Note: the PDK is modified. The flow below ran on ASAP7 with modified .lib files, in which the cells' delays, pin capacitances and power were randomly rescaled. The results are therefore not those of the original ASAP7. The other PDK files (.lef, .gds, wire RC) are unchanged.

`src/rtl/core_pkg.sv`:
```
// Shared core types and constants for the RV32I pipeline.
// Provides XLEN, PC step, NOP encoding and the fetch-entry bundle.
package core_pkg;

    localparam int XLEN = 32;
    localparam logic [XLEN-1:0] PC_STEP = 32'd4;
    localparam logic [XLEN-1:0] INSTR_NOP = 32'h0000_0013;

    typedef struct packed {
        logic [XLEN-1:0] pc;
        logic [XLEN-1:0] instr;
    } fetch_entry_t;

    // Clear the byte-offset bits of an address.
    function automatic logic [XLEN-1:0] align_word(input logic [XLEN-1:0] a);
        return {a[XLEN-1:2], 2'b00};
    endfunction

endpackage

```
`src/rtl/fetch_buf.sv`:
```
// Two-entry fetch FIFO holding {pc, instr} pairs for decode.
// Ports: clk, rst (async high); push/pop/flush controls; push_pc/push_instr in;
//        head_pc/head_instr out (head entry registers); count (0..2).
module fetch_buf
    import core_pkg::*;
(
    input  logic            clk,
    input  logic            rst,
    input  logic            push,
    input  logic            pop,
    input  logic            flush,
    input  logic [XLEN-1:0] push_pc,
    input  logic [XLEN-1:0] push_instr,
    output logic [XLEN-1:0] head_pc,
    output logic [XLEN-1:0] head_instr,
    output logic [1:0]      count
);

    fetch_entry_t head_q, head_d;
    fetch_entry_t tail_q, tail_d;
    logic [1:0]   count_q, count_d;
    fetch_entry_t in_entry;

    assign in_entry = '{pc: push_pc, instr: push_instr};

    always_comb begin
        head_d  = head_q;
        tail_d  = tail_q;
        count_d = count_q;
        if (flush) begin
            count_d = 2'd0;
        end else begin
            unique case ({push, pop})
                2'b10: begin
                    if (count_q == 2'd0) begin
                        head_d = in_entry;
                    end else begin
                        tail_d = in_entry;
                    end
                    count_d = count_q + 2'd1;
                end
                2'b01: begin
                    head_d  = tail_q;
                    count_d = count_q - 2'd1;
                end
                2'b11: begin
                    // Full: shift tail up, new word behind it.
                    // Single entry: the new word replaces the head.
                    if (count_q == 2'd2) begin
                        head_d = tail_q;
                        tail_d = in_entry;
                    end else begin
                        head_d = in_entry;
                    end
                end
                default: begin
                end
            endcase
        end
    end

    always_ff @(posedge clk or posedge rst) begin
        if (rst) begin
            head_q  <= '0;
            tail_q  <= '0;
            count_q <= 2'd0;
        end else begin
            head_q  <= head_d;
            tail_q  <= tail_d;
            count_q <= count_d;
        end
    end

    assign head_pc    = head_q.pc;
    assign head_instr = head_q.instr;
    assign count      = count_q;

endmodule

```
`src/rtl/instr_fetch.sv`:
```
// Instruction fetch stage: owns the PC, reads the combinational imem,
// buffers words in fetch_buf and hands {pc, instr} to decode (valid/ready).
// Ports: clk, rst (async high), fetch_en, imem_addr/imem_rdata,
//        redir_valid/redir_pc, if_valid/if_ready/if_instr/if_pc.
module instr_fetch
    import core_pkg::*;
#(
    parameter logic [31:0] RESET_PC = 32'h0000_0000
) (
    input  logic        clk,
    input  logic        rst,
    input  logic        fetch_en,
    output logic [31:0] imem_addr,
    input  logic [31:0] imem_rdata,
    input  logic        redir_valid,
    input  logic [31:0] redir_pc,
    output logic        if_valid,
    input  logic        if_ready,
    output logic [31:0] if_instr,
    output logic [31:0] if_pc
);

    logic [XLEN-1:0] pc_q, pc_d;
    logic [1:0]      count;
    logic            push;
    logic            pop;

    // Redirect wins over everything: the head is not consumed and the
    // word at the old pc is dropped.
    assign pop  = if_valid & if_ready & ~redir_valid;
    assign push = fetch_en & ~redir_valid & ((count != 2'd2) | pop);

    always_comb begin
        pc_d = pc_q;
        if (redir_valid) begin
            pc_d = align_word(redir_pc);
        end else if (push) begin
            pc_d = pc_q + PC_STEP;
        end
    end

    always_ff @(posedge clk or posedge rst) begin
        if (rst) begin
            pc_q <= RESET_PC;
        end else begin
            pc_q <= pc_d;
        end
    end

    fetch_buf u_buf (
        .clk        (clk),
        .rst        (rst),
        .push       (push),
        .pop        (pop),
        .flush      (redir_valid),
        .push_pc    (pc_q),
        .push_instr (imem_rdata),
        .head_pc    (if_pc),
        .head_instr (if_instr),
        .count      (count)
    );

    assign imem_addr = pc_q;
    assign if_valid  = (count != 2'd0);

endmodule
```
`config.mk`:
```
export PLATFORM = asap7
export DESIGN_NAME = instr_fetch
export DESIGN_NICKNAME = d
export VERILOG_FILES = /design/src/rtl/core_pkg.sv /design/src/rtl/fetch_buf.sv /design/src/rtl/instr_fetch.sv
export SDC_FILE = /design/constraint.sdc
export NUM_CORES = 1
export LEC_CHECK = 0
export ABC_CLOCK_PERIOD_IN_PS = 597
export BC_NLDM_LIB_FILES = /design/modified/asap7sc7p5t_AO_RVT_FF_nldm_211120.lib /design/modified/asap7sc7p5t_INVBUF_RVT_FF_nldm_220122.lib /design/modified/asap7sc7p5t_OA_RVT_FF_nldm_211120.lib /design/modified/asap7sc7p5t_SIMPLE_RVT_FF_nldm_211120.lib /design/modified/asap7sc7p5t_SEQ_RVT_FF_nldm_220123.lib
export BUFFER_PORTS_ARGS = -buffer_cell BUFx2_ASAP7_75t_R
export CAP_MARGIN = 10
export CORE_AREA = 2 2 15.9 16.1
export CORNER = BC
export CTS_BUF_LIST = BUFx4_ASAP7_75t_R BUFx8_ASAP7_75t_R
export DETAILED_ROUTE_END_ITERATION = 16
export DIE_AREA = 0 0 17.9 18.1
export PLACE_DENSITY = 0.9
export SYNTH_ARGS = -nofsm -noshare
export SYNTH_HDL_FRONTEND = slang
export SYNTH_SLANG_ARGS = --single-unit
```
`constraint.sdc`:
```
# times in ps, capacitances in fF
create_clock -name clk -period 597 [get_ports clk]
set_clock_uncertainty 20 [all_clocks]
set_input_delay 0 -clock clk [delete_from_list [all_inputs] [get_ports clk]]
set_output_delay 0 -clock clk [all_outputs]
set_load 5 [all_outputs]
```
`asap7_excerpts/config.mk`:
```
# Some lines of asap7/config.mk
# A value set with ?= is a default, which the design's own settings replace.
export DONT_USE_CELLS          = *x1p*_ASAP7* *xp*_ASAP7*
export DONT_USE_CELLS          += SDF* ICG*
export MIN_ROUTING_LAYER       ?= M2
export MIN_CLK_ROUTING_LAYER   ?= M4
export MAX_ROUTING_LAYER       ?= M7
```
`asap7_excerpts/tech.lef`:
```
# Some lines of asap7/lef/asap7_tech_1x_201209.lef
LAYER M1
  TYPE ROUTING ;
  DIRECTION VERTICAL ;
  PITCH 0.036 ;
  WIDTH 0.018 ;
END M1
LAYER M2
  TYPE ROUTING ;
  DIRECTION HORIZONTAL ;
  WIDTH 0.018 ;
  PITCH 0.045 0.036 ;
END M2
LAYER M3
  TYPE ROUTING ;
  DIRECTION VERTICAL ;
  PITCH 0.036 ;
  WIDTH 0.018 ;
END M3
LAYER M4
  TYPE ROUTING ;
  DIRECTION HORIZONTAL ;
  PITCH 0.048 ;
  WIDTH 0.024 ;
END M4
LAYER M5
  TYPE ROUTING ;
  DIRECTION VERTICAL ;
  PITCH 0.048 ;
  WIDTH 0.024 ;
END M5
LAYER M6
  TYPE ROUTING ;
  DIRECTION HORIZONTAL ;
  PITCH 0.064 ;
  WIDTH 0.032 ;
END M6
LAYER M7
  TYPE ROUTING ;
  DIRECTION VERTICAL ;
  PITCH 0.064 ;
  WIDTH 0.032 ;
  TYPE ROUTING ;
  DIRECTION VERTICAL ;
END M7
# Some lines of asap7/lef/asap7sc7p5t_28_R_1x_220121a.lef
SITE asap7sc7p5t
  CLASS CORE ;
  SIZE 0.054 BY 0.270 ;
END asap7sc7p5t
```
`asap7_excerpts/setRC.tcl`:
```
# Some lines of asap7/setRC.tcl
# Resistance in kohm and capacitance in fF, per um of wire. Final timing uses extracted values instead.
set_layer_rc -layer M2 -resistance 4.62311E-02 -capacitance 1.84542E-01
set_layer_rc -layer M3 -resistance 3.63251E-02 -capacitance 1.53955E-01
set_layer_rc -layer M4 -resistance 2.03083E-02 -capacitance 1.89434E-01
set_layer_rc -layer M5 -resistance 1.93005E-02 -capacitance 1.71593E-01
set_layer_rc -layer M6 -resistance 1.18619E-02 -capacitance 1.76146E-01
set_layer_rc -layer M7 -resistance 1.25311E-02 -capacitance 1.47030E-01
set_wire_rc -signal -resistance 3.23151E-02 -capacitance 1.73323E-01
set_wire_rc -clock -resistance 5.13971E-02 -capacitance 1.44549E-01
```
`asap7_excerpts/modified/cells.lib`:
```
/* modified .lib: these are not the original PDK's values */
/* An excerpt, not the whole library; the values are the modified ones that the flow read. Cells:
   for some kinds of gate, the type with the most instances after synthesis of run 1. It also covers
   part of the worst setup path after synthesis of run 1. Delay tables are given for some arcs of
   that path, cut to the rows and columns near its slews and loads. Further tables are examples,
   with their first few index points only. All files have the units and conditions of the first.
   Everything else is left out. */
/* /design/modified/asap7sc7p5t_AO_RVT_FF_nldm_211120.lib (modified) */
library (asap7sc7p5t_AO_RVT_FF_nldm_211120) {
  delay_model : table_lookup;
  capacitive_load_unit (1,ff);
  leakage_power_unit : "1pW";
  time_unit : "1ps";
  voltage_unit : "1V";
  nom_voltage : 0.77;
  lu_table_template (delay_template_7x7_x1) {
    variable_1 : input_net_transition;
    variable_2 : total_output_net_capacitance;
  }
  power_lut_template (power_template_7x7_x1) {
    variable_1 : input_transition_time;
    variable_2 : total_output_net_capacitance;
  }
  cell (AO21x1_ASAP7_75t_R) {
    area : 0.08748;
    leakage_power () {
      value : 116.461;
    }
    pin (Y) {
      direction : output;
      function : "(A1 * A2) + (B)";
      timing () {
        related_pin : "A1";
        timing_sense : positive_unate;
        timing_type : combinational;
        cell_rise (delay_template_7x7_x1) {
          index_1 ("5, 10");
          index_2 ("0.72, 1.44");
          values ( \
            "12.4286, 14.7214", \
            "13.3135, 15.6101" \
          );
        }
      }
      internal_power () {
        related_pin : "B";
        when : "(!A1 * !A2)";
        rise_power (power_template_7x7_x1) {
          index_1 ("5, 10");
          index_2 ("0.72, 1.44");
          values ( \
            "0.166914, 0.174767", \
            "0.1589, 0.165361" \
          );
        }
      }
    }
    pin (A1) {
      direction : input;
      capacitance : 0.725409;
    }
    pin (A2) {
      direction : input;
      capacitance : 0.741982;
    }
    pin (B) {
      direction : input;
      capacitance : 0.742322;
    }
  }
}
/* /design/modified/asap7sc7p5t_INVBUF_RVT_FF_nldm_220122.lib (modified) */
library (asap7sc7p5t_INVBUF_RVT_FF_nldm_211120) {
  lu_table_template (delay_template_7x7_x1) {
    variable_1 : input_net_transition;
    variable_2 : total_output_net_capacitance;
  }
  cell (BUFx2_ASAP7_75t_R) {
    area : 0.0729;
    leakage_power () {
      value : 108.723;
    }
    pin (Y) {
      direction : output;
      function : "A";
    }
    pin (A) {
      direction : input;
      capacitance : 0.698221;
    }
  }
  cell (BUFx6f_ASAP7_75t_R) {
    area : 0.1458;
    pin (Y) {
      direction : output;
      function : "A";
      timing () {
        related_pin : "A";
        timing_sense : positive_unate;
        timing_type : combinational;
        cell_fall (delay_template_7x7_x1) {
          index_1 ("5, 10, 20, 40");
          index_2 ("2.88, 5.76, 11.52, 23.04");
          values ( \
            "11.4289, 13.0271, 15.713, 20.4777", \
            "13.0978, 14.6844, 17.3901, 22.1452", \
            "16.1118, 17.723, 20.3791, 25.1315", \
            "20.4376, 22.1382, 24.9175, 29.7724" \
          );
        }
      }
    }
    pin (A) {
      direction : input;
      capacitance : 1.61312;
    }
  }
  cell (INVx1_ASAP7_75t_R) {
    area : 0.04374;
    leakage_power () {
      value : 51.2074;
    }
    pin (Y) {
      direction : output;
      function : "!A";
      timing () {
        related_pin : "A";
        timing_sense : negative_unate;
        timing_type : combinational;
        cell_rise (delay_template_7x7_x1) {
          index_1 ("5, 10");
          index_2 ("0.72, 1.44, 2.88");
          values ( \
            "5.92027, 8.17137, 12.5794", \
            "7.60503, 10.0883, 14.4764" \
          );
        }
      }
    }
    pin (A) {
      direction : input;
      capacitance : 0.717902;
    }
  }
}
/* /design/modified/asap7sc7p5t_OA_RVT_FF_nldm_211120.lib (modified) */
library (asap7sc7p5t_OA_RVT_FF_nldm_211120) {
  lu_table_template (delay_template_7x7_x1) {
    variable_1 : input_net_transition;
    variable_2 : total_output_net_capacitance;
  }
  power_lut_template (power_template_7x7_x1) {
    variable_1 : input_transition_time;
    variable_2 : total_output_net_capacitance;
  }
  cell (OA21x2_ASAP7_75t_R) {
    area : 0.10206;
    leakage_power () {
      value : 192.981;
    }
    pin (Y) {
      direction : output;
      function : "(A1 * B) + (A2 * B)";
      timing () {
        related_pin : "A2";
        timing_sense : positive_unate;
        timing_type : combinational;
        cell_rise (delay_template_7x7_x1) {
          index_1 ("20, 40, 80");
          index_2 ("1.44, 2.88");
          values ( \
            "30.3305, 34.3064", \
            "36.1863, 40.2659", \
            "43.9426, 48.0897" \
          );
        }
      }
      internal_power () {
        related_pin : "B";
        when : "(!A1 * A2)";
        rise_power (power_template_7x7_x1) {
          index_1 ("5, 10, 20");
          index_2 ("1.44, 2.88");
          values ( \
            "0.218889, 0.229019", \
            "0.212941, 0.222399", \
            "0.208147, 0.214914" \
          );
        }
      }
    }
    pin (A1) {
      direction : input;
      capacitance : 0.698743;
    }
    pin (A2) {
      direction : input;
      capacitance : 0.732794;
    }
    pin (B) {
      direction : input;
      capacitance : 0.719043;
    }
  }
}
/* /design/modified/asap7sc7p5t_SIMPLE_RVT_FF_nldm_211120.lib (modified) */
library (asap7sc7p5t_SIMPLE_RVT_FF_nldm_250407) {
  lu_table_template (delay_template_7x7) {
    variable_1 : input_net_transition;
    variable_2 : total_output_net_capacitance;
  }
  cell (AND3x1_ASAP7_75t_R) {
    area : 0.08748;
    cell_leakage_power : 101.882;
    leakage_power () {
      value : 101.882;
    }
    pin (Y) {
      direction : output;
      function : "(A * B * C)";
      timing () {
        related_pin : "A";
        timing_sense : positive_unate;
        timing_type : combinational;
        cell_rise (delay_template_7x7) {
          index_1 ("5, 10");
          index_2 ("0.72, 1.44");
          values ( \
            "18.5999, 21.6229", \
            "20.0827, 23.0889" \
          );
        }
      }
    }
    pin (A) {
      direction : input;
      capacitance : 0.594523;
    }
    pin (B) {
      direction : input;
      capacitance : 0.557327;
    }
    pin (C) {
      direction : input;
      capacitance : 0.587329;
    }
  }
  cell (NAND2x1_ASAP7_75t_R) {
    area : 0.08748;
    cell_leakage_power : 132.171;
    leakage_power () {
      value : 132.171;
    }
    pin (Y) {
      direction : output;
      function : "(!A) + (!B)";
      timing () {
        related_pin : "A";
        timing_sense : negative_unate;
        timing_type : combinational;
        cell_rise (delay_template_7x7) {
          index_1 ("5, 10, 20");
          index_2 ("0.72, 1.44");
          values ( \
            "7.36719, 9.26934", \
            "8.92428, 10.8378", \
            "11.6796, 13.9564" \
          );
        }
      }
    }
    pin (A) {
      direction : input;
      capacitance : 0.917133;
    }
    pin (B) {
      direction : input;
      capacitance : 0.918467;
    }
  }
  cell (NOR2x1_ASAP7_75t_R) {
    area : 0.08748;
    cell_leakage_power : 40.3682;
    leakage_power () {
      value : 40.3682;
    }
    pin (Y) {
      direction : output;
      function : "(!A * !B)";
      timing () {
        related_pin : "A";
        timing_sense : negative_unate;
        timing_type : combinational;
        cell_rise (delay_template_7x7) {
          index_1 ("5, 10");
          index_2 ("0.72, 1.44, 2.88");
          values ( \
            "6.93307, 8.86336, 12.6387", \
            "8.1784, 10.1703, 13.9646" \
          );
        }
      }
    }
    pin (A) {
      direction : input;
      capacitance : 1.42717;
    }
    pin (B) {
      direction : input;
      capacitance : 1.44649;
    }
  }
  cell (OR4x1_ASAP7_75t_R) {
    area : 0.10206;
    cell_leakage_power : 88.7771;
    leakage_power () {
      value : 88.7771;
    }
    pin (Y) {
      direction : output;
      function : "(A) + (B) + (C) + (D)";
      timing () {
        related_pin : "D";
        timing_sense : positive_unate;
        timing_type : combinational;
        cell_fall (delay_template_7x7) {
          index_1 ("5, 10, 20, 40");
          index_2 ("1.44, 2.88");
          values ( \
            "26.6538, 31.0784", \
            "27.3991, 31.819", \
            "28.8224, 33.2421", \
            "31.1139, 35.5973" \
          );
        }
      }
    }
    pin (A) {
      direction : input;
      capacitance : 0.755469;
    }
    pin (B) {
      direction : input;
      capacitance : 0.705692;
    }
    pin (C) {
      direction : input;
      capacitance : 0.704184;
    }
    pin (D) {
      direction : input;
      capacitance : 0.725009;
    }
  }
  cell (OR4x2_ASAP7_75t_R) {
    area : 0.11664;
    pin (Y) {
      direction : output;
      function : "(A) + (B) + (C) + (D)";
      timing () {
        related_pin : "C";
        timing_sense : positive_unate;
        timing_type : combinational;
        cell_fall (delay_template_7x7) {
          index_1 ("5, 10, 20");
          index_2 ("2.88, 5.76, 11.52");
          values ( \
            "32.3546, 37.2818, 45.3559", \
            "33.1995, 38.1298, 46.2049", \
            "34.8239, 39.7542, 47.8315" \
          );
        }
      }
    }
    pin (A) {
      direction : input;
      capacitance : 0.755496;
    }
    pin (B) {
      direction : input;
      capacitance : 0.706066;
    }
    pin (C) {
      direction : input;
      capacitance : 0.703435;
    }
    pin (D) {
      direction : input;
      capacitance : 0.724172;
    }
  }
  cell (OR5x1_ASAP7_75t_R) {
    area : 0.11664;
    pin (Y) {
      direction : output;
      function : "(A) + (B) + (C) + (D) + (E)";
      timing () {
        related_pin : "B";
        timing_sense : positive_unate;
        timing_type : combinational;
        cell_fall (delay_template_7x7) {
          index_1 ("40, 80, 160");
          index_2 ("1.44, 2.88, 5.76");
          values ( \
            "35.6402, 40.5109, 48.5347", \
            "41.5607, 46.5673, 54.7633", \
            "51.1959, 56.3327, 64.6368" \
          );
        }
      }
    }
    pin (A) {
      direction : input;
      capacitance : 0.652441;
    }
    pin (B) {
      direction : input;
      capacitance : 0.60085;
    }
    pin (C) {
      direction : input;
      capacitance : 0.598545;
    }
    pin (D) {
      direction : input;
      capacitance : 0.599012;
    }
    pin (E) {
      direction : input;
      capacitance : 0.645896;
    }
  }
  cell (TIEHIx1_ASAP7_75t_R) {
    area : 0.04374;
    cell_leakage_power : 1.21078;
    leakage_power () {
      value : 1.21078;
    }
    pin (H) {
      direction : output;
      function : "1";
    }
  }
  cell (XNOR2x1_ASAP7_75t_R) {
    area : 0.17496;
    pin (Y) {
      direction : output;
      function : "(A * B) + (!A * !B)";
      timing () {
        related_pin : "B";
        timing_sense : non_unate;
        timing_type : combinational;
        cell_rise (delay_template_7x7) {
          index_1 ("5, 10, 20, 40");
          index_2 ("0.72, 1.44");
          values ( \
            "9.81131, 12.3532", \
            "11.3937, 13.9201", \
            "13.7323, 16.6814", \
            "17.2227, 20.7552" \
          );
        }
      }
    }
    pin (A) {
      direction : input;
      capacitance : 1.63078;
    }
    pin (B) {
      direction : input;
      capacitance : 1.64826;
    }
  }
  cell (XNOR2x2_ASAP7_75t_R) {
    area : 0.16038;
    cell_leakage_power : 166.714;
    leakage_power () {
      value : 166.714;
    }
    pin (Y) {
      direction : output;
      function : "(A * B) + (!A * !B)";
    }
    pin (A) {
      direction : input;
      capacitance : 1.04977;
    }
    pin (B) {
      direction : input;
      capacitance : 0.98391;
    }
  }
}
/* /design/modified/asap7sc7p5t_SEQ_RVT_FF_nldm_220123.lib (modified) */
library (asap7sc7p5t_SEQ_RVT_FF_nldm_220123) {
  lu_table_template (delay_template_7x7) {
    variable_1 : input_net_transition;
    variable_2 : total_output_net_capacitance;
  }
  power_lut_template (passive_power_template_7x1) {
    variable_1 : input_transition_time;
  }
  cell (DFFASRHQNx1_ASAP7_75t_R) {
    area : 0.37908;
    leakage_power () {
      value : 284.1;
    }
    pin (QN) {
      direction : output;
      function : "IQN";
      timing () {
        related_pin : "CLK";
        timing_sense : non_unate;
        timing_type : rising_edge;
        cell_fall (delay_template_7x7) {
          index_1 ("5, 10");
          index_2 ("5.76, 11.52");
          values ( \
            "59.7733, 76.2412", \
            "61.4004, 77.8677" \
          );
        }
      }
    }
    pin (CLK) {
      direction : input;
      capacitance : 0.548436;
      internal_power () {
        when : "(!D * !RESETN * !SETN * !QN)";
        rise_power (passive_power_template_7x1) {
          index_1 ("5, 10, 20");
          values ( \
            "0.59541, 0.586795, 0.57845" \
          );
        }
      }
    }
    pin (D) {
      direction : input;
      capacitance : 0.679538;
    }
    pin (RESETN) {
      direction : input;
      capacitance : 0.875171;
    }
    pin (SETN) {
      direction : input;
      capacitance : 1.26926;
    }
    ff (IQN,IQNN) {
      clear : "!SETN";
      clocked_on : "CLK";
      next_state : "!D";
      preset : "!RESETN";
    }
  }
}
```
# results with the modified .lib
### Yosys cells after proc, flatten, opt, wreduce, memory -nomap -nowiden

Index checks and enable logic that the tools add are counted.

| storage, ports and cells | value |
|---|---|
| bits in registers | 162 |
| output and inout port bits | 97 |
| logic and storage cells | 41 |

| operators by class | value |
|---|---|
| $add $sub $neg | 3 |
| equality and inequality tests | 8 |
| muxes and demuxes | 10 |
| bitwise gates (word level) | 6 |
| reduce and logical (&&, ||, !) cells | 8 |

Operator list:

| cell | number |
|---|---|
| 2-to-1 mux 64 bit | 4 |
| case mux 64 bit (3 select lines) | 1 |
| case mux 64 bit (2 select lines) | 1 |
| 2-to-1 mux 32 bit | 2 |
| adder 32 x 3 -> 32 bit, second input constant | 1 |
| == test 2 bit, second input constant | 3 |
| nonzero test 2 bit | 3 |
| nonzero test 3 bit | 2 |
| bitwise AND 1 bit | 4 |
| != test 2 x 1 -> 1 bit, second input constant | 2 |
| != test 2 bit, second input constant | 2 |
| case mux 2 bit (2 select lines) | 1 |
| AND reduction 4 bit | 1 |
| AND reduction 3 bit | 1 |
| adder 2 x 1 -> 2 bit, second input constant | 1 |
| == test 2 x 1 -> 1 bit, second input constant | 1 |
| zero test 2 bit | 1 |
| 2-to-1 mux 2 bit | 1 |
| subtractor 2 x 1 -> 2 bit, second input constant | 1 |
| NOT 1 bit | 1 |
| bitwise OR 1 bit | 1 |

### Longest topological paths before layout

Gate-level depths: netlist of run 1.

| logic depth | value |
|---|---|
| depth after elaboration | 8 |
| mapped depth | 8 |

### Modules after synthesis

Synthesis of run 1 repeated with hierarchy kept, for this count alone.

| unflattened totals | value |
|---|---|
| cell total of the unflattened synthesis | 959 |
| area, all modules | 131.716 um2 |

Modules (own cells, without submodules):

| module | times used | cells an instance | area each (um2) |
|---|---|---|---|
| fetch_buf | 1 | 725 | 101.885 |
| instr_fetch | 1 | 234 | 29.831 |

### Worst setup path after synthesis of run 1

Ideal clock, no wire load.

| timing | value |
|---|---|
| path kind | reg2reg |
| start point | reg pc_q[3] (netlist: imem_addr[3]) |
| end point | reg pc_q[25] (netlist: imem_addr[25]) |
| data arrival time | 219.4 ps |
| path slack | 341.7 ps |
| cell stages (with the launch flop) | 7 |
| path buffers | 1 |
| period minus slack after synthesis | 255.3 ps |
| cell sequence | DFFASRHQNx1 -> OR5x1 -> BUFx6f -> OR4x2 -> OR4x1 -> XNOR2x1 -> OA21x2 |

| on the way | value |
|---|---|
| word-level cells in the longest chain between the ends | 3 |

Ends and longest elaborated chain:

| element | line | text |
|---|---|---|
| from (decl) | instr_fetch.sv:23 | `logic [XLEN-1:0] pc_q, pc_d;` |
| from (signal assigned) | instr_fetch.sv:46 | `pc_q <= pc_d;` |
| adder 32 x 3 -> 32 bit | instr_fetch.sv:38 | `pc_d = pc_q + PC_STEP;` |
| 2-to-1 mux 32 bit | instr_fetch.sv:37 | `end else if (push) begin` |
| 2-to-1 mux 32 bit | instr_fetch.sv:35 | `if (redir_valid) begin` |

No other way between the ends. The select of a mux whose other input is x is not followed.
A chain may end at the register's enable or synchronous reset.

### Final worst setup path of run 1

| timing | value |
|---|---|
| start point | reg u_buf.count_q[0] (netlist: u_buf.count[0]) |
| end point | reg u_buf.head_q, in the netlist u_buf.head_instr[14] |

| on the way | value |
|---|---|
| word-level cells in the longest chain between the ends | 8 |
| elaborated cells between the ends (all ways) | 16 |
| those cells by class | eq/ne: 6; mux: 2; bitwise: 4; reduce/logical: 4 |

Ends and longest elaborated chain:

| element | line | text |
|---|---|---|
| from (decl) | fetch_buf.sv:21 | `logic [1:0] count_q, count_d;` |
| from (signal assigned) | fetch_buf.sv:70 | `count_q <= count_d;` |
| nonzero test 2 bit | instr_fetch.sv:64 | `assign if_valid = (count != 2'd0);` |
| bitwise AND 1 bit (2 in series) | instr_fetch.sv:30 | `assign pop = if_valid & if_ready & ~redir_valid;` |
| bitwise OR 1 bit | instr_fetch.sv:31 | `assign push = fetch_en & ~redir_valid & ((count != 2'd2) \| pop);` |
| bitwise AND 1 bit | instr_fetch.sv:31 |  |
| == test 2 bit / == test 2 x 1 -> 1 bit (equally long branches) | fetch_buf.sv:33 | `unique case ({push, pop})` |
| != test 2 x 1 -> 1 bit (no source line) / nonzero test 3 bit (equally long branches) | -- |  |
| AND reduction 3 bit (no source line) | -- |  |
| to (signal assigned) | fetch_buf.sv:64 | `head_q <= '0;` |
| to (signal assigned) | fetch_buf.sv:68 | `head_q <= head_d;` |
| to (decl) | fetch_buf.sv:19 | `fetch_entry_t head_q, head_d;` |

Parallel ways exist; a longest one is shown, timed or not.

### Use of the excerpt's cells after synthesis of run 1

Instances and area:

| library cell | number | area of all instances (um2) |
|---|---|---|
| DFFASRHQNx1 | 156 | 59.136 |
| INVx1 | 129 | 5.642 |
| AO21x1 | 124 | 10.848 |
| OA21x2 | 67 | 6.838 |
| NAND2x1 | 57 | 4.986 |
| BUFx2 | 51 | 3.718 |
| AND3x1 | 34 | 2.974 |
| XNOR2x2 | 22 | 3.528 |
| OR4x1 | 17 | 1.735 |
| OR5x1 | 6 | 0.700 |
| XNOR2x1 | 3 | 0.525 |
| BUFx6f | 3 | 0.437 |
| NOR2x1 | 3 | 0.262 |
| OR4x2 | 2 | 0.233 |
| TIEHIx1 | 1 | 0.044 |
| other types (20) | 152 | 17.642 |
| total | 827 | 119.250 |

### Cell delays on the worst setup path before layout of run 1

Ideal clock, no wire load.

| launch | value |
|---|---|
| path kind | reg2reg |
| launch clock arrival | 0.0 ps |

Arcs:

| library cell | pins | edges | input slew (ps) | fanout | load (fF) | cell delay (ps) |
|---|---|---|---|---|---|---|
| DFFASRHQNx1 | CLK -> QN | rise -> fall | 0.0 | 7 | 5.96 | 58.7 |
| OR5x1 | B -> Y | fall -> fall | 43.9 | 1 | 1.61 | 36.8 |
| BUFx6f | A -> Y | fall -> fall | 15.7 | 9 | 7.00 | 17.0 |
| OR4x2 | C -> Y | fall -> fall | 9.4 | 6 | 4.23 | 35.4 |
| OR4x1 | D -> Y | fall -> fall | 18.3 | 1 | 1.65 | 29.2 |
| XNOR2x1 | B -> Y | fall -> rise | 14.1 | 1 | 0.73 | 12.4 |
| OA21x2 | A2 -> Y | rise -> rise | 25.7 | 1 | 0.68 | 29.9 |

| at the end point | value |
|---|---|
| data arrival time | 219.4 ps |
| data required time | 561.1 ps |
| path slack | 341.7 ps |

# results with the modified .lib
==> flow_summary.html, run 1 <==
<table>
<tr><th>Metric</th><th>Value</th></tr>
<tr><th colspan="2">Die</th></tr>
<tr><td>Vertical extent of the die</td><td>18.1 um</td></tr>
<tr><td>Initial core utilization</td><td>62.6%</td></tr>
<tr><td>Chip Width</td><td>17.9 um</td></tr>
<tr><td>Number of I/O pins</td><td>166</td></tr>
<tr><td>Total Die Area</td><td>324 um2</td></tr>
<tr><td>Core area</td><td>190 um2</td></tr>
<tr><td>Std-Cell Rows</td><td>51</td></tr>
<tr><th colspan="2">GRT</th></tr>
<tr><td>Overflow left after global routing</td><td>0</td></tr>
<tr><td>Maximum number of pins on one net before global-route repair</td><td>71</td></tr>
<tr><td>Global-route wire length before repair</td><td>5020 um</td></tr>
<tr><td>Overall global routing resource usage</td><td>11.9%</td></tr>
<tr><td>Vias in the first global route</td><td>9408</td></tr>
<tr><th colspan="2">Clocking</th></tr>
<tr><td>Maximum buffer depth of the clock tree</td><td>2</td></tr>
<tr><td>Post-CTS Resized</td><td>0</td></tr>
<tr><td>Clock tree from TritonCTS</td><td>done</td></tr>
<tr><td>Clock tree root buffer cell</td><td>BUFx4</td></tr>
<tr><td>H-tree depth</td><td>4</td></tr>
<tr><td>Clock insertion delay at the later pin of the skew report</td><td>63 ps</td></tr>
<tr><td>Setup Buffers After CTS</td><td>0</td></tr>
<tr><td>Number of CTS-inserted buffers</td><td>17</td></tr>
<tr><td>Total of hold buffers inserted after clock tree synthesis</td><td>245</td></tr>
<tr><td>Clock transition at path regs</td><td>16 ps</td></tr>
<tr><td>Clock sink count</td><td>156</td></tr>
<tr><th colspan="2">Route</th></tr>
<tr><td>Vias</td><td>10900</td></tr>
<tr><td>Routed M4 length</td><td>536 um</td></tr>
<tr><td>Total wire length</td><td>3600 um</td></tr>
<tr><td>DRT iter0 DRCs</td><td>287</td></tr>
<tr><td>Detailed-routing wirelength on M2</td><td>982 um</td></tr>
<tr><td>Vias per cell</td><td>6.98</td></tr>
<tr><td>Post-DRT Antenna Nets</td><td>0</td></tr>
<tr><td>Residual DRC</td><td>0</td></tr>
<tr><td>DR pass1 iterations</td><td>6</td></tr>
<tr><td>Total length of routed M3 wires</td><td>1900 um</td></tr>
<tr><td>Detail-routed net length per standard cell</td><td>2.30 um</td></tr>
<tr><th colspan="2">Synth</th></tr>
<tr><td>Combinational family with the most area after synthesis</td><td>compound AO/OA/AOI/OAI gates</td></tr>
<tr><td>Count of state elements after synthesis</td><td>156</td></tr>
<tr><td>Synthesized area per cell</td><td>0.144 um2</td></tr>
<tr><td>Basic-gate share of the synthesized area counting and, or, nand and nor cells</td><td>14.1%</td></tr>
<tr><td>Post-Synthesis Cells</td><td>827</td></tr>
<tr><td>Sequential-to-total area share from yosys stat</td><td>49.6%</td></tr>
<tr><td>Cell area after technology mapping</td><td>119 um2</td></tr>
<tr><td>Synth cell types</td><td>35</td></tr>
<tr><td>XOR/XNOR share of the synthesized area</td><td>3.40%</td></tr>
<tr><td>Complex-gate fraction of the synthesized area</td><td>23.7%</td></tr>
<tr><td>Yosys warnings</td><td>1</td></tr>
<tr><td>Area share of fa/ha/maj cells after synthesis</td><td>0%</td></tr>
<tr><th colspan="2">Power and ir drop</th></tr>
<tr><td>Static leakage</td><td>113 nW</td></tr>
<tr><td>Flop pwr share</td><td>50.5%</td></tr>
<tr><td>Internal cell power</td><td>1.19 mW</td></tr>
<tr><td>Switching share of total power</td><td>28.8%</td></tr>
<tr><td>Power share of the combinational group</td><td>29.7%</td></tr>
<tr><td>Post-layout power</td><td>1.67 mW</td></tr>
<tr><td>Worst vdd ir</td><td>3.35 mV</td></tr>
<tr><td>Switching power of the nets</td><td>482 uW</td></tr>
<tr><td>PwrDens</td><td>10100 mW/mm2</td></tr>
<tr><td>Clock network power share</td><td>19.9%</td></tr>
<tr><th colspan="2">Worst hold path</th></tr>
<tr><td>Kind of path behind the tightest hold check</td><td>in -&gt; reg</td></tr>
<tr><th colspan="2">Layout</th></tr>
<tr><td>Area Overhead vs Synth</td><td>39.4%</td></tr>
<tr><td>Filler Cell Count</td><td>637</td></tr>
<tr><td>Reg area</td><td>59.1 um2</td></tr>
<tr><td>Multi-input gate area in the final layout</td><td>49.2 um2</td></tr>
<tr><td>Diode count</td><td>0</td></tr>
<tr><td>Final net count</td><td>1514</td></tr>
<tr><td>Share of layout cells above drive strength 1</td><td>49.0%</td></tr>
<tr><th colspan="2">Worst setup path</th></tr>
<tr><td>Reg-to-reg critical path endpoint</td><td>u_buf.head_instr[14]</td></tr>
<tr><td>Slack of the worst reg-to-reg path</td><td>234 ps</td></tr>
<tr><td>Arrival @ worst endpoint</td><td>390 ps</td></tr>
<tr><td>Endpoint kind of the worst setup timing path</td><td>flip-flop</td></tr>
<tr><td>Crit Path Category</td><td>reg -&gt; reg</td></tr>
<tr><td>Critical path startpoint</td><td>u_buf.count[0]</td></tr>
<tr><td>Timing endpoint of the critical path</td><td>u_buf.head_instr[14]</td></tr>
<tr><td>R2R Path Start</td><td>u_buf.count[0]</td></tr>
<tr><td>Startpoint kind of the worst setup timing path</td><td>flip-flop</td></tr>
<tr><td>Number of cells on the worst reg-to-reg path</td><td>6</td></tr>
<tr><td>Highest fanout seen on the critical path</td><td>64</td></tr>
<tr><td>Worst Path Required</td><td>624 ps</td></tr>
<tr><th colspan="2">Placed design</th></tr>
<tr><td>Number of buffers inserted by port buffering</td><td>159</td></tr>
<tr><td>Placer Congestion</td><td>0.571</td></tr>
<tr><td>Estimated wirelength of the detail-placed design</td><td>1820 um</td></tr>
<tr><th colspan="2">Timing</th></tr>
<tr><td>Transition time at the pin with the least slew margin</td><td>219 ps</td></tr>
<tr><td>Final critical-path share of the clock period</td><td>60.9%</td></tr>
<tr><td>RSZ-0062 raised after global routing</td><td>no</td></tr>
<tr><td>Aggregate negative setup slack</td><td>0 ps</td></tr>
<tr><td>Slew margin rel.</td><td>31.5%</td></tr>
<tr><td>Final Setup Violations</td><td>0</td></tr>
<tr><td>Final worst path period need</td><td>363 ps</td></tr>
<tr><td>Final Hold Fails</td><td>0</td></tr>
<tr><td>Fmax</td><td>2750 MHz</td></tr>
<tr><td>Final Max Slew Viols</td><td>0</td></tr>
<tr><th colspan="2">Run status</th></tr>
<tr><td>Run status</td><td>complete, no violations</td></tr>
<tr><th colspan="2">Job</th></tr>
<tr><td>Maximum Capacitance Violations</td><td>0</td></tr>
</table>
==> critical path, cell delays in order (launching register included) <==
cell and delay (ps):
DFFASRHQNx1 71, NAND2x1 16, BUFx3 50, NAND2x2 67, BUFx6f 37, OA211x2 50, AO21x1 14
==> kinds of logic (layout without fill, tap and decap cells) <==
logic type,count (synthesis),in the layout
AO/OA/AOI/OAI,264,264
buffers and inverters,196,669
AND/OR/NAND/NOR,184,184
flip-flops,156,156
XOR/XNOR,25,25
other,2,160
==> cells in the mapped netlist, drive strengths merged <==
cell	number	area share (%)
AND2	28	2.1
OR3	19	1.5
AO31	1	0.20
OR5	7	0.70
AOI21	1	0.098
NOR3	1	0.13
OAI22	2	0.24
AND4	1	0.086
AO21	124	9.1
AOI211	31	4.5
TIELO	1	0.037
BUF	65	4.3
NAND2	58	4.3
TIEHI	1	0.037
OAI21	3	0.29
DFFASRHQN	156	50
OA21	67	5.7
OR2	14	1.0
AO221	1	0.12
OR4	19	1.7
AO22	1	0.11
AND3	34	2.5
INV	131	4.8
NOR2	3	0.22
XNOR2	25	3.4
OA211	33	3.2
==> worst min-delay path by stage <==
stage	from	slack, ps	cells past startpoint	endpoint
6_report	imem_rdata[2]	0.6	7	u_buf.tail_q[2]
5_1_grt	imem_rdata[2]	-0.6	7	u_buf.tail_q[2]
4_1_cts	redir_pc[22]	-29	5	imem_addr[22]
3_5_place_dp	redir_pc[22]	0.4	2	imem_addr[22]
3_3_place_gp	redir_pc[22]	0.4	2	imem_addr[22]
2_1_floorplan	redir_pc[29]	-14	2	imem_addr[29]
==> state kept, by name, indices dropped and copies added (netlist names) <==
register,count
u_buf.head_instr,32
u_buf.tail_q,62
imem_addr,30
u_buf.head_pc,30
u_buf.count,2
==> power by group through the flow <==
stage	registers, mW	clock network (mW)	logic (mW)
final	0.844	0.332	0.496
after global routing	0.847	0.344	0.511
after CTS	0.841	0.329	0.467
after detailed placement	0.855	0	0.410
after global placement	0.854	0	0.405
after floorplan	0.858	0	0.329
==> through the flow <==
step	hold WS, ps	instances	area [um2]	setup slack (ps)	utilization, %
after global routing	-0.626	1560	166	220	87.3
after floorplan	-13.6	985	126	210	-
after global placement	0.412	1188	137	251	71.7
final	0.597	1560	166	234	87.3
after CTS	-28.8	1466	159	244	83.7
after detailed placement	0.421	1189	137	248	72.0
==> cell usage in the layout (no fill, tap or decap), drive strengths merged <==
| master | instances |
|---|---|
| DFFASRHQN | 156 |
| AO221 | 1 |
| AO31 | 1 |
| AO22 | 1 |
| NOR2 | 3 |
| OA21 | 67 |
| CKINVDC | 1 |
| OR5 | 7 |
| BUF | 525 |
| XNOR2 | 25 |
| NOR3 | 1 |
| OA211 | 33 |
| AOI211 | 31 |
| OR2 | 14 |
| OAI22 | 2 |
| NAND2 | 58 |
| AND4 | 1 |
| AND3 | 34 |
| OR3 | 19 |
| AO21 | 124 |
| TIEHI | 156 |
| TIELO | 4 |
| AND2 | 28 |
| OR4 | 19 |
| AOI21 | 1 |
| INV | 143 |
| OAI21 | 3 |
==> area by class of cell <==
class                           instances  area share [%]
Sequential cell                       156            35.6
Clock inverter                         13           0.798
Clock buffer                           19            1.91
Tie cell                              160            4.21
Inverter                              131            3.49
Timing Repair Buffer                  506            22.6
Multi-Input combinational cell        473            29.6
Tap cell                              102            1.79
==> per-layer routing <==
metal / up-vias / global-route usage [%] / share of wire, %
M3: 1232 / 26.0 / 53
M7: - / 0 / 0.083
M2: 5683 / 24.6 / 27
M1: 3816 / - / -
M4: 149 / 3.56 / 15
M6: 2 / 0 / 0
M5: 2 / 3.71 / 4.6
Power figures use the tool's default switching activity.
==> run 2: changes to the inputs <==
==> config.mk (replaced) <==
export PLATFORM = asap7
export DESIGN_NAME = instr_fetch
export DESIGN_NICKNAME = d
export VERILOG_FILES = /design/src/rtl/core_pkg.sv /design/src/rtl/fetch_buf.sv /design/src/rtl/instr_fetch.sv
export SDC_FILE = /design/constraint.sdc
export NUM_CORES = 1
export LEC_CHECK = 0
export ABC_AREA = 1
export ABC_CLOCK_PERIOD_IN_PS = 370
export BC_NLDM_LIB_FILES = /design/modified/asap7sc7p5t_AO_RVT_FF_nldm_211120.lib /design/modified/asap7sc7p5t_INVBUF_RVT_FF_nldm_220122.lib /design/modified/asap7sc7p5t_OA_RVT_FF_nldm_211120.lib /design/modified/asap7sc7p5t_SIMPLE_RVT_FF_nldm_211120.lib /design/modified/asap7sc7p5t_SEQ_RVT_FF_nldm_220123.lib
export BUFFER_PORTS_ARGS = -buffer_cell BUFx2_ASAP7_75t_R
export CAP_MARGIN = 10
export CORE_AREA = 2 2 18.6 18.8
export CORNER = BC
export CTS_BUF_LIST = BUFx4_ASAP7_75t_R BUFx8_ASAP7_75t_R
export DETAILED_ROUTE_END_ITERATION = 16
export DIE_AREA = 0 0 20.6 20.8
export PLACE_DENSITY = 0.85
export SYNTH_ARGS = -nofsm -noshare
export SYNTH_HDL_FRONTEND = slang
export SYNTH_SLANG_ARGS = --single-unit
==> constraint.sdc (replaced) <==
# times in ps, capacitances in fF
create_clock -name clk -period 370 [get_ports clk]
set_clock_uncertainty 20 [all_clocks]
set_input_delay 0 -clock clk [delete_from_list [all_inputs] [get_ports clk]]
set_output_delay 0 -clock clk [all_outputs]
set_load 5 [all_outputs]
# results with the modified .lib
==> run 2 against run 1 <==
Synthesized cell count grew 46%. Register-to-register slack lost 200 ps. Clock power grew 61%. Worst hold slack gained 0.68 ps. Routed wire length grew 8.4%. Maximum frequency grew 8.8%. Critical endpoint is now u_buf.head_pc[15]. Largest cell class is now multi-input combinational cells. Highest routed layer is now M5.
==> flow_summary.html, run 2 <==
<table>
<tr><th>Metric</th><th>Value</th></tr>
<tr><th colspan="2">Synth</th></tr>
<tr><td>Yosys warnings</td><td>1 (unchanged)</td></tr>
<tr><td>Cell area after technology mapping</td><td>162 um2 (was 119 um2)</td></tr>
<tr><td>Top_reg_cell synth</td><td>DFFASRHQNx1 (unchanged)</td></tr>
<tr><td>Most instantiated library cell after synthesis</td><td>NAND2x1 (was DFFASRHQNx1)</td></tr>
<tr><td>Synthesized area per cell</td><td>0.134 um2 (was 0.144 um2)</td></tr>
<tr><td>Synth cell types</td><td>31 (was 35)</td></tr>
<tr><td>Leading cell types by total area after synthesis</td><td>DFFASRHQNx1 (37%), NAND2x1 (26%), NAND2x2 (12%) (was DFFASRHQNx1 (50%), AO21x1 (9.1%), OA21x2 (5.7%))</td></tr>
<tr><td>Count of state elements after synthesis</td><td>156 (unchanged)</td></tr>
<tr><td>Post-Synthesis Cells</td><td>1208 (was 827)</td></tr>
<tr><td>Share of flip-flops with an asynchronous set or reset after synthesis</td><td>100% (unchanged)</td></tr>
<tr><td>Area fraction of the dominant cell type after synthesis</td><td>36.6% (was 49.6%)</td></tr>
<tr><td>Sequential-to-total area share from yosys stat</td><td>36.6% (was 49.6%)</td></tr>
<tr><td>Synth area leader</td><td>DFFASRHQNx1 (unchanged)</td></tr>
<tr><td>Synth top cells by count</td><td>NAND2x1 (483), INVx1 (173), DFFASRHQNx1 (156) (was DFFASRHQNx1 (156), INVx1 (129), AO21x1 (124))</td></tr>
<tr><th colspan="2">GRT</th></tr>
<tr><td>Overall global routing resource usage</td><td>10.4% (was 11.9%)</td></tr>
<tr><td>Vias in the first global route</td><td>11600 (was 9408)</td></tr>
<tr><td>Routing layer with the top usage in global route</td><td>M3 (unchanged)</td></tr>
<tr><td>M2 demand-to-capacity share in global routing</td><td>21.9% (was 24.6%)</td></tr>
<tr><td>Global-route wire length before repair</td><td>5870 um (was 5020 um)</td></tr>
<tr><td>Global-route M4 utilization</td><td>2.75% (was 3.56%)</td></tr>
<tr><td>Overflow left after global routing</td><td>0 (unchanged)</td></tr>
<tr><td>Maximum number of pins on one net before global-route repair</td><td>78 (was 71)</td></tr>
<tr><td>Global Route M3 Usage</td><td>23.1% (was 26.0%)</td></tr>
<tr><th colspan="2">Die</th></tr>
<tr><td>Chip Width</td><td>20.6 um (was 17.9 um)</td></tr>
<tr><td>Core area</td><td>272 um2 (was 190 um2)</td></tr>
<tr><td>Number of I/O pins</td><td>166 (unchanged)</td></tr>
<tr><td>Vertical extent of the die</td><td>20.8 um (was 18.1 um)</td></tr>
<tr><td>Std-Cell Rows</td><td>61 (was 51)</td></tr>
<tr><td>Initial core utilization</td><td>59.4% (was 62.6%)</td></tr>
<tr><td>Total Die Area</td><td>428 um2 (was 324 um2)</td></tr>
<tr><th colspan="2">Route</th></tr>
<tr><td>Vias</td><td>12700 (was 10900)</td></tr>
<tr><td>Residual DRC</td><td>0 (unchanged)</td></tr>
<tr><td>Total wire length</td><td>3900 um (was 3600 um)</td></tr>
<tr><td>Detail-routed net length per standard cell</td><td>1.88 um (was 2.30 um)</td></tr>
<tr><td>DRT iter0 DRCs</td><td>297 (was 287)</td></tr>
<tr><td>Post-DRT Antenna Nets</td><td>0 (unchanged)</td></tr>
<tr><td>Vias per cell</td><td>6.09 (was 6.98)</td></tr>
<tr><td>DR pass1 iterations</td><td>6 (unchanged)</td></tr>
<tr><th colspan="2">Clocking</th></tr>
<tr><td>Clock tree root buffer cell</td><td>BUFx4 (unchanged)</td></tr>
<tr><td>Setup Buffers After CTS</td><td>0 (unchanged)</td></tr>
<tr><td>Maximum buffer depth of the clock tree</td><td>2 (unchanged)</td></tr>
<tr><td>Clock transition at path regs</td><td>16 ps (about the same)</td></tr>
<tr><td>Clock tree from TritonCTS</td><td>done (unchanged)</td></tr>
<tr><td>H-tree depth</td><td>4 (unchanged)</td></tr>
<tr><td>Clock insertion delay at the later pin of the skew report</td><td>63 ps (about the same)</td></tr>
<tr><td>Number of CTS-inserted buffers</td><td>17 (unchanged)</td></tr>
<tr><td>Clock sink count</td><td>156 (unchanged)</td></tr>
<tr><th colspan="2">Layout</th></tr>
<tr><td>Max FFs per register</td><td>62 (unchanged)</td></tr>
<tr><td>Share of layout cells above drive strength 1</td><td>40.4% (was 49.0%)</td></tr>
<tr><td>Most used cells in the layout excluding fill and tap cells</td><td>BUFx2 (592), NAND2x1 (483), INVx1 (172) (was BUFx2 (498), DFFASRHQNx1 (156), TIEHIx1 (156))</td></tr>
<tr><td>Final cell count without fillers</td><td>2077 (was 1560)</td></tr>
<tr><td>Diode count</td><td>0 (unchanged)</td></tr>
<tr><td>Most flops, register</td><td>u_buf.tail_q (unchanged)</td></tr>
<tr><td>Area Overhead vs Synth</td><td>33.4% (was 39.4%)</td></tr>
<tr><td>Commonest non-fill, non-tap cell in the layout</td><td>BUFx2 (unchanged)</td></tr>
<tr><td>Final net count</td><td>2011 (was 1514)</td></tr>
<tr><th colspan="2">Timing</th></tr>
<tr><td>Slew margin rel.</td><td>39.4% (was 31.5%)</td></tr>
<tr><td>Transition time at the pin with the least slew margin</td><td>194 ps (was 219 ps)</td></tr>
<tr><td>Fmax</td><td>2990 MHz (was 2750 MHz)</td></tr>
<tr><td>Final Setup Violations</td><td>0 (unchanged)</td></tr>
<tr><td>Final worst path period need</td><td>334 ps (was 363 ps)</td></tr>
<tr><td>Final Hold Fails</td><td>0 (unchanged)</td></tr>
<tr><td>Final Max Slew Viols</td><td>0 (unchanged)</td></tr>
<tr><td>Aggregate negative setup slack</td><td>0 ps (unchanged)</td></tr>
<tr><td>RSZ-0062 raised after global routing</td><td>no (unchanged)</td></tr>
<tr><td>Final critical-path share of the clock period</td><td>90.3% (was 60.9%)</td></tr>
<tr><th colspan="2">Worst hold path</th></tr>
<tr><td>Hold Startpoint</td><td>redir_pc[17] (was imem_rdata[2])</td></tr>
<tr><td>Cell depth of the worst min-delay path</td><td>9 (was 7)</td></tr>
<tr><td>Kind of path behind the tightest hold check</td><td>in -&gt; reg (unchanged)</td></tr>
<tr><th colspan="2">Worst setup path</th></tr>
<tr><td>Crit-path most repeated cell</td><td>NAND2x2</td></tr>
<tr><td>Number of cells on the worst reg-to-reg path</td><td>10 (was 6)</td></tr>
<tr><td>Highest fanout seen on the critical path</td><td>62 (was 64)</td></tr>
<tr><td>Worst Path Required</td><td>396 ps (was 624 ps)</td></tr>
<tr><td>Startpoint kind of the worst setup timing path</td><td>flip-flop (unchanged)</td></tr>
<tr><td>R2R Path Start</td><td>u_buf.count[0] (unchanged)</td></tr>
<tr><td>Delay contributed by the slowest stage of the critical path</td><td>66 ps (was 71 ps)</td></tr>
<tr><td>Crit Path Category</td><td>reg -&gt; reg (unchanged)</td></tr>
<tr><td>Critical path startpoint</td><td>u_buf.count[0] (unchanged)</td></tr>
<tr><td>Cell with the biggest individual delay on the critical path</td><td>DFFASRHQNx1 (unchanged)</td></tr>
<tr><td>Arrival @ worst endpoint</td><td>360 ps (was 390 ps)</td></tr>
<tr><td>Endpoint kind of the worst setup timing path</td><td>flip-flop (unchanged)</td></tr>
<tr><td>Critical-path cell list</td><td>INVx3 &gt; NOR2x2 &gt; NAND2x2 &gt; NAND2x2 &gt; INVx4 &gt; NAND3x2 &gt; NAND2x2 &gt; BUFx6f &gt; NAND2x1 &gt; NAND2x2 (was NAND2x1 &gt; BUFx3 &gt; NAND2x2 &gt; BUFx6f &gt; OA211x2 &gt; AO21x1)</td></tr>
<tr><th colspan="2">Power and ir drop</th></tr>
<tr><td>Power share of the combinational group</td><td>43.8% (was 29.7%)</td></tr>
<tr><td>Switching power of the nets</td><td>1.47 mW (was 482 uW)</td></tr>
<tr><td>Worst vdd ir</td><td>11.3 mV (was 3.35 mV)</td></tr>
<tr><td>Switching share of total power</td><td>35.8% (was 28.8%)</td></tr>
<tr><td>Clock network power share</td><td>13.0% (was 19.9%)</td></tr>
<tr><td>Internal cell power</td><td>2.63 mW (was 1.19 mW)</td></tr>
<tr><td>PwrDens</td><td>19000 mW/mm2 (was 10100 mW/mm2)</td></tr>
<tr><td>Static leakage</td><td>190 nW (was 113 nW)</td></tr>
<tr><td>Flop pwr share</td><td>43.2% (was 50.5%)</td></tr>
<tr><th colspan="2">Job</th></tr>
<tr><td>Maximum Capacitance Violations</td><td>0 (unchanged)</td></tr>
<tr><th colspan="2">Run status</th></tr>
<tr><td>Run status</td><td>complete, no violations (unchanged)</td></tr>
<tr><th colspan="2">Placed design</th></tr>
<tr><td>Estimated wirelength of the detail-placed design</td><td>2280 um (was 1820 um)</td></tr>
<tr><td>DP Cell Count</td><td>1611 (was 1189)</td></tr>
<tr><td>Placer Congestion</td><td>0.567 (was 0.571)</td></tr>
<tr><td>Number of buffers inserted by port buffering</td><td>159 (unchanged)</td></tr>
</table>
-- run 2: changes by cell type in the layout (fill, tap and decap cells not counted), sizes merged, moves of 26 or more --
cell,previous run,this run
BUF,525,630
AND2,28,2
AND3,34,1
INV,143,193
AO21,124,11
OA211,33,0
NAND3,0,85
OA21,67,0
NOR2,3,57
AOI211,31,0
NAND2,58,611
-- run 2: cells by family (layout without fill, tap and decap cells) --
family | Yosys count | in the layout | share of synthesized area (%)
buf+inv | 234 | 823 | 9.06
compound gates | 45 | 45 | 3.48
xor+xnor | 5 | 5 | 0.496
other cells | 2 | 160 | 0.0541
simple gates | 766 | 766 | 50.3
flops | 156 | 156 | 36.6
-- run 2: repair_timing --
action / in CTS / in global routing
hold endpoints to repair: 200 / 143
gates resized for setup: 0 / 0
hold buffers: 329 / 105
-- run 2: through the flow --
| stage | util, % | power (mW) | instance area, um2 | hold WS, ps | worst slack [ps] |
|---|---|---|---|---|---|
| after floorplan | - | 3.13 | 169 | -20.4 | 104 |
| after global placement | 66.0 | 3.34 | 180 | -8.36 | 74.7 |
| after detailed placement | 66.0 | 3.36 | 180 | -8.10 | 74.4 |
| after CTS | 76.4 | 4.05 | 208 | -52.9 | 59.9 |
| after global routing | 79.2 | 4.21 | 216 | 0.552 | 32.7 |
| final | 79.2 | 4.10 | 216 | 1.27 | 36.0 |
-- run 2: power by group through the flow --
stage	Sequential (mW)	Combinational [mW]	Clock [mW]
2_1_floorplan	1.80	1.33	0
3_3_place_gp	1.80	1.55	0
3_5_place_dp	1.80	1.56	0
4_1_cts	1.77	1.74	0.534
5_1_grt	1.78	1.87	0.553
6_report	1.77	1.80	0.533
-- run 2: path summary, 6_finish.rpt --
check,endpoint,slack (ps)
setup reg to reg,u_buf.head_pc[15],36
setup / recovery,u_buf.head_pc[15],36
max in group asynchronous,u_buf.tail_q[43],254
hold / removal,imem_addr[17],1
min in group asynchronous,u_buf.head_instr[4],14
hold reg to reg,u_buf.tail_q[51],32
-- run 2: layout make-up --
class	instances	area, um2
tie cells	160	7.00
flip-flops and latches	156	59.1
repair buffers	612	45.8
clock inverters	14	1.17
multi-input cells	816	87.8
inverters	179	8.12
clock buffers	18	3.08
well taps	122	3.56
fillers	1160	56.5
-- run 2: metal layers --
metal / part of all wire [%] / wire length, um / up-vias
M1: - / - / 4880
M2: 31 / 1230 / 6815
M3: 55 / 2140 / 838
M4: 11 / 410 / 124
M5: 3.0 / 115 / 0
M6: 0 / 0 / 0
M7: 0 / 0 / -
-- run 2: critical path: cells and delay by family, from the launching register on --
kind / cells / cell delay (ps)
and+or+nand+nor: 7 / 109
DFF: 1 / 66
buffers and inverters: 3 / 58
